===== src/rtl/hazard_ctrl.sv =====
// hazard_ctrl: pipeline hazard sequencer for the 5-stage RV32I core.
// Detects load-use and JALR-operand hazards, sequences redirect flushes,
// honours external memory stalls and keeps saturating perf counters.
// Stall/flush outputs are Mealy (state + inputs) and forced low while reset is low.
module hazard_ctrl #(
  parameter int LOAD_USE_BUBBLES = 1,
  parameter int FLUSH_CYCLES     = 2,
  parameter int CNT_W            = 16
) (
  input  logic             CLK,
  input  logic             reset,
  input  logic [31:0]      id_inst,
  input  logic             id_valid,
  input  logic [4:0]       ex_rd,
  input  logic             ex_wb,
  input  logic             ex_load,
  input  logic [4:0]       mem_rd,
  input  logic             mem_load,
  input  logic             redirect,
  input  logic             ext_stall,
  output logic             stall_if,
  output logic             stall_id,
  output logic             bubble_ex,
  output logic             flush_if,
  output logic [1:0]       state,
  output logic [CNT_W-1:0] stall_cycles,
  output logic [CNT_W-1:0] flush_events
);

  localparam logic [1:0] ST_RUN     = 2'd0;
  localparam logic [1:0] ST_LDSTALL = 2'd1;
  localparam logic [1:0] ST_JWAIT   = 2'd2;
  localparam logic [1:0] ST_FLUSH   = 2'd3;

  // Down-counter must hold LOAD_USE_BUBBLES-1 and FLUSH_CYCLES-1.
  localparam int MAXC = (LOAD_USE_BUBBLES > FLUSH_CYCLES) ? LOAD_USE_BUBBLES : FLUSH_CYCLES;
  localparam int CW   = (MAXC < 2) ? 1 : $clog2(MAXC);

  localparam logic [CW-1:0] LU_INIT = CW'(LOAD_USE_BUBBLES - 1);
  localparam logic [CW-1:0] FL_INIT = CW'(FLUSH_CYCLES - 1);
  localparam logic [CW-1:0] CNT_ONE = CW'(1);
  localparam logic [CNT_W-1:0] SAT  = {CNT_W{1'b1}};

  logic [1:0]    state_r, state_nxt_s;
  logic [CW-1:0] cnt_r, cnt_nxt_s;
  logic [CNT_W-1:0] stall_cycles_r, flush_events_r;

  logic [6:0] opc_s;
  logic [4:0] rs1_s, rs2_s;
  logic       use_rs1_s, use_rs2_s;
  logic       load_use_s, jalr_haz_s;
  logic       stall_s, bubble_s, flush_s, flush_acc_s;

  assign opc_s = id_inst[6:0];
  assign rs1_s = id_inst[19:15];
  assign rs2_s = id_inst[24:20];

  // Decode which source registers the ID instruction actually reads.
  always_comb begin
    use_rs1_s = 1'b0;
    use_rs2_s = 1'b0;
    case (opc_s)
      7'b0110011: begin use_rs1_s = 1'b1; use_rs2_s = 1'b1; end
      7'b0100011: begin use_rs1_s = 1'b1; use_rs2_s = 1'b1; end
      7'b1100011: begin use_rs1_s = 1'b1; use_rs2_s = 1'b1; end
      7'b0010011: use_rs1_s = 1'b1;
      7'b0000011: use_rs1_s = 1'b1;
      7'b1100111: use_rs1_s = 1'b1;
      default: begin use_rs1_s = 1'b0; use_rs2_s = 1'b0; end
    endcase
  end

  assign load_use_s = id_valid & ex_load & (ex_rd != 5'd0) &
                      ((use_rs1_s & (ex_rd == rs1_s)) | (use_rs2_s & (ex_rd == rs2_s)));
  assign jalr_haz_s = id_valid & (opc_s == 7'b1100111) & (rs1_s != 5'd0) &
                      ((ex_wb & (ex_rd == rs1_s)) | (mem_load & (mem_rd == rs1_s)));

  // Priority sequencer: ext_stall > redirect > state hold > load_use > jalr_haz.
  always_comb begin
    stall_s     = 1'b0;
    bubble_s    = 1'b0;
    flush_s     = 1'b0;
    flush_acc_s = 1'b0;
    state_nxt_s = state_r;
    cnt_nxt_s   = cnt_r;
    if (ext_stall) begin
      stall_s = 1'b1;
    end else if (redirect) begin
      flush_s     = 1'b1;
      bubble_s    = 1'b1;
      flush_acc_s = 1'b1;
      cnt_nxt_s   = FL_INIT;
      state_nxt_s = (FLUSH_CYCLES > 1) ? ST_FLUSH : ST_RUN;
    end else begin
      case (state_r)
        ST_RUN: begin
          if (load_use_s) begin
            stall_s     = 1'b1;
            bubble_s    = 1'b1;
            cnt_nxt_s   = LU_INIT;
            state_nxt_s = (LOAD_USE_BUBBLES > 1) ? ST_LDSTALL : ST_RUN;
          end else if (jalr_haz_s) begin
            stall_s     = 1'b1;
            bubble_s    = 1'b1;
            state_nxt_s = ST_JWAIT;
          end else begin
            state_nxt_s = ST_RUN;
          end
        end
        ST_LDSTALL: begin
          stall_s   = 1'b1;
          bubble_s  = 1'b1;
          cnt_nxt_s = cnt_r - CNT_ONE;
          if (cnt_r <= CNT_ONE) begin
            state_nxt_s = ST_RUN;
          end else begin
            state_nxt_s = ST_LDSTALL;
          end
        end
        ST_JWAIT: begin
          if (jalr_haz_s) begin
            stall_s     = 1'b1;
            bubble_s    = 1'b1;
            state_nxt_s = ST_JWAIT;
          end else begin
            state_nxt_s = ST_RUN;
          end
        end
        ST_FLUSH: begin
          flush_s   = 1'b1;
          bubble_s  = 1'b1;
          cnt_nxt_s = cnt_r - CNT_ONE;
          if (cnt_r <= CNT_ONE) begin
            state_nxt_s = ST_RUN;
          end else begin
            state_nxt_s = ST_FLUSH;
          end
        end
        default: begin
          state_nxt_s = ST_RUN;
          cnt_nxt_s   = {CW{1'b0}};
        end
      endcase
    end
  end

  // State and bubble/flush down-counter.
  always_ff @(posedge CLK or negedge reset) begin
    if (!reset) begin
      state_r <= ST_RUN;
      cnt_r   <= {CW{1'b0}};
    end else begin
      state_r <= state_nxt_s;
      cnt_r   <= cnt_nxt_s;
    end
  end

  // Saturating performance counters.
  always_ff @(posedge CLK or negedge reset) begin
    if (!reset) begin
      stall_cycles_r <= {CNT_W{1'b0}};
      flush_events_r <= {CNT_W{1'b0}};
    end else begin
      if (stall_s && (stall_cycles_r != SAT)) begin
        stall_cycles_r <= stall_cycles_r + {{(CNT_W-1){1'b0}}, 1'b1};
      end
      if (flush_acc_s && (flush_events_r != SAT)) begin
        flush_events_r <= flush_events_r + {{(CNT_W-1){1'b0}}, 1'b1};
      end
    end
  end

  // Mealy outputs are gated by reset so they drop asynchronously.
  assign stall_if     = stall_s  & reset;
  assign stall_id     = stall_s  & reset;
  assign bubble_ex    = bubble_s & reset;
  assign flush_if     = flush_s  & reset;
  assign state        = state_r;
  assign stall_cycles = stall_cycles_r;
  assign flush_events = flush_events_r;

endmodule


===== config.mk =====
export PLATFORM = ihp-sg13g2
export DESIGN_NAME = hazard_ctrl
export DESIGN_NICKNAME = d
export VERILOG_FILES = /design/src/rtl/hazard_ctrl.sv
export SDC_FILE = /design/constraint.sdc
export NUM_CORES = 1
export LEC_CHECK = 0
export ABC_CLOCK_PERIOD_IN_PS = 1900
export BUFFER_PORTS_ARGS = -buffer_cell sg13g2_buf_4
export CORE_UTILIZATION = 48
export DETAILED_ROUTE_END_ITERATION = 16
export GPL_TIMING_DRIVEN = 0
export PLACE_DENSITY = 0.77
export SLEW_MARGIN = 20
export SYNTH_ARGS = -nofsm -noshare
export SYNTH_HDL_FRONTEND = slang
export SYNTH_SLANG_ARGS = --single-unit

===== constraint.sdc =====
create_clock -name CLK -period 1.9 [get_ports CLK]
set_input_delay 0.285 -clock CLK [delete_from_list [all_inputs] [get_ports CLK]]
set_output_delay 0.285 -clock CLK [all_outputs]
set_load 0.02 [all_outputs]

==> reports/metrics.cfg <==
[cells_and_area]
regArea_um2 = 1666
instances_no_fill = 296
synthToLayoutAreaGrowth_pct = 37.39
final_common_cell = buf_4
nFillCells = 348
nNetsFinal = 342
layout_common_cells = 83 x buf_4, 34 x dfrbpq_1, 25 x xor2_1, 20 x inv_1
drive_gt1_share_pct = 33.78
multiInputGateArea_um2 = 1684
n_antenna_cell = 0
postLayoutCellArea_um2 = 4814

[drt]
vias_per_cell = 5.476
vias = 1621
drcViolationCount = 0
wl_metal4_um = 107
wirelength_metal2_mm = 4.010
drtAntennaViolNets = 0
top_layer = Metal4
initialDrtViolationCount = 90
wl_metal3_mm = 2.844
wl_per_cell_um = 23.52
wl_mm = 6.962
dr.pass1.iters = 4

[power_and_ir_drop]
switching_share_pct = 24.42
pwr-share-clk_pct = 15.7
p_sw_w = 0.0005440
p_leak_nw = 176.7
seqPwrFrac_pct = 58.5
combinationalPowerShare_pct = 25.8
power_density_nw_per_um2 = 462.8
power.internal_w = 0.001683
ir_worst_vdd_mv = 3.143

[grt]
antenna_found_initial = 0
grt_max_degree = 9
grt_pass1_vias = 1714
grt_first_pass_wirelength_mm = 10.95
gr-total-overflow = 0
track_usage_pct = 6.987

[setup_path]
cpPeakStageDelay_ns = 0.18
crit_fanout = 8
crit_path_start_kind = input pin
cp_common_cell = buf_4
arrival_ns = 1.49
cp.required_ns = 1.62
cp-end-kind = output pin
crit_chain = buf_4, xor2_1, nor4_2, nand4_1, a221oi_1, o21ai_1, buf_4, buf_16, buf_8, nor2_2, buf_4
crit_path_top_delay_cell = a221oi_1
worst-setup-path-type = in -> out

[job]
max_cap_viol_count = 0

[clock_network]
clk_latency_ns = 0.22
cts_buffer_depth = 2
clock_sinks = 34
cts_made_buffers = 9
cts.reportedPaths.clkPinSlew_ns = 0.04
hold_buffers = 0
cts_tree = built
clockRootBuffer = buf_4
htree_levels = 3

[die]
fp.dieW_um = 120.4
taps = 0
die_area_um2 = 14500
initial_utilization_pct = 49.59
io_pins = 88
num_rows = 22
die_y_um = 120.4
coreArea_um2 = 7065

[synth]
synthDistinctLibCells = 30
synth.avg_cell_area_um2 = 17.69
seq_area_frac_synth_pct = 47.54
syn-num-nets = 248
synth_area_um2 = 3504
netlist_instances = 198
yosys_warnings = 1
yosys_register_bits = 34

[timing]
hold_ws_ns = 0.2355
finClkSkew_ns = 0.003987
finalCritPeriodShare_pct = 93.56
max_freq_mhz = 562.6
rsz0062_at_grt = no
max-slew-margin-rel_pct = 89.10
drv_fanout = 0
tightest_slew_ns = 0.2732
fin_crit_ns = 1.778
finalMaxSlewViolations = 0
hold_violations = 0
setup_viol = 0

[placed_design]
hpwl_mm = 5.702
dp_cells = 277
place_area_um2 = 4600
port_buffers = 72
place_congestion = 0.4897

[status]
status = completed

[hold_path]
min_path_type = in -> reg

Yosys cell counts (all sizes together):
cell type	number	area, µm²
nand3	8	72.58
o21ai	3	27.22
nand3b	2	25.40
nor2	17	123.4
xor2	25	362.9
or2	1	9.072
nand2b	6	54.43
inv	14	76.20
mux2	2	36.29
dfrbpq	34	1666
a221oi	1	14.52
nor3	15	179.6
nand4	5	54.43
nor2b	5	48.99
nand2	14	105.2
buf	4	81.65
nor4	9	152.4
and4	2	29.03
and3	1	12.70
xnor2	16	232.2
a21oi	7	63.50
a21o	3	38.10
and2	3	27.22
a22oi	1	10.85
cell type report:
type                       count  share of cell area, %
clock inverter                 6                 0.6785
timing repair buffer          84                  23.90
sequential                    34                  34.60
buffer                         3                  1.545
clock buffer                   9                  2.714
multi-input combinational    146                  34.98
inverter                      14                  1.583
state kept, by name, indices dropped and copies added, names as in the netlist:
register      count
flush_events     16
stall_cycles     16
state             2
power by group through the flow:
stage	Combinational, W	Clock (W)	Sequential [W]
CTS	0.000583	0.000360	0.00131
global route	0.000617	0.000396	0.00133
floorplan	0.000187	0	0.00138
finish	0.000574	0.000350	0.00130
global placement	0.000563	0	0.00131
detailed placement	0.000580	0	0.00131
per-stage QoR:
step	setup slack [ns]	setup TNS (ns)	utilization, %	power, W
global route	0.02054	0	68.13	0.002339
detailed placement	-0.2094	-0.3615	65.10	0.001894
floorplan	0.1471	0	-	0.001566
global placement	0.01072	0	64.38	0.001876
finish	0.1224	0	68.13	0.002228
CTS	-0.01844	-0.01844	68.34	0.002249
repair_timing:
item	in CTS	in global routing
pin swaps	3	7
resized for setup	2	3
setup endpoints to repair	2	3
setup buffers	8	0
routing by layer:
metal | GRT usage [%] | vias to the layer above
Metal3 | 10.21 | 21
Metal5 | 0 | -
Metal1 | - | 892
Metal2 | 18.77 | 708
Metal4 | 0 | 0
cell families (layout without fill, tap and decap cells):
| logic type | count (synthesis) | after routing | share of synthesized area [%] |
|---|---|---|---|
| AOI/OAI and AO/OA | 15 | 15 | 4.401 |
| xor gates and xnor gates | 41 | 41 | 16.99 |
| buffers and inverters | 18 | 116 | 4.505 |
| DFF | 34 | 34 | 47.54 |
| muxes | 2 | 2 | 1.036 |
| and+or+nand+nor | 88 | 88 | 25.53 |
worst paths after layout:
path	from	to	slack [ns]	cells past startpoint
max reg2reg	stall_cycles[1]	stall_cycles[7]	0.39	7
min	ext_stall	state[1]	0.24	2
max in group asynchronous	reset	flush_events[2]	0.95	4
min reg2reg	flush_events[8]	flush_events[8]	0.30	1
max	ex_rd[4]	stall_if	0.12	11
min in group asynchronous	reset	stall_cycles[8]	0.40	2
critical path: cells and delay by family:
| family | cells | cell delay (ns) |
|---|---|---|
| buffers and inverters | 5 | 0.42 |
| AO/OA/AOI/OAI | 2 | 0.30 |
| XOR/XNOR | 1 | 0.11 |
| AND/OR/NAND/NOR | 3 | 0.36 |
Power figures use the tool's default switching activity.
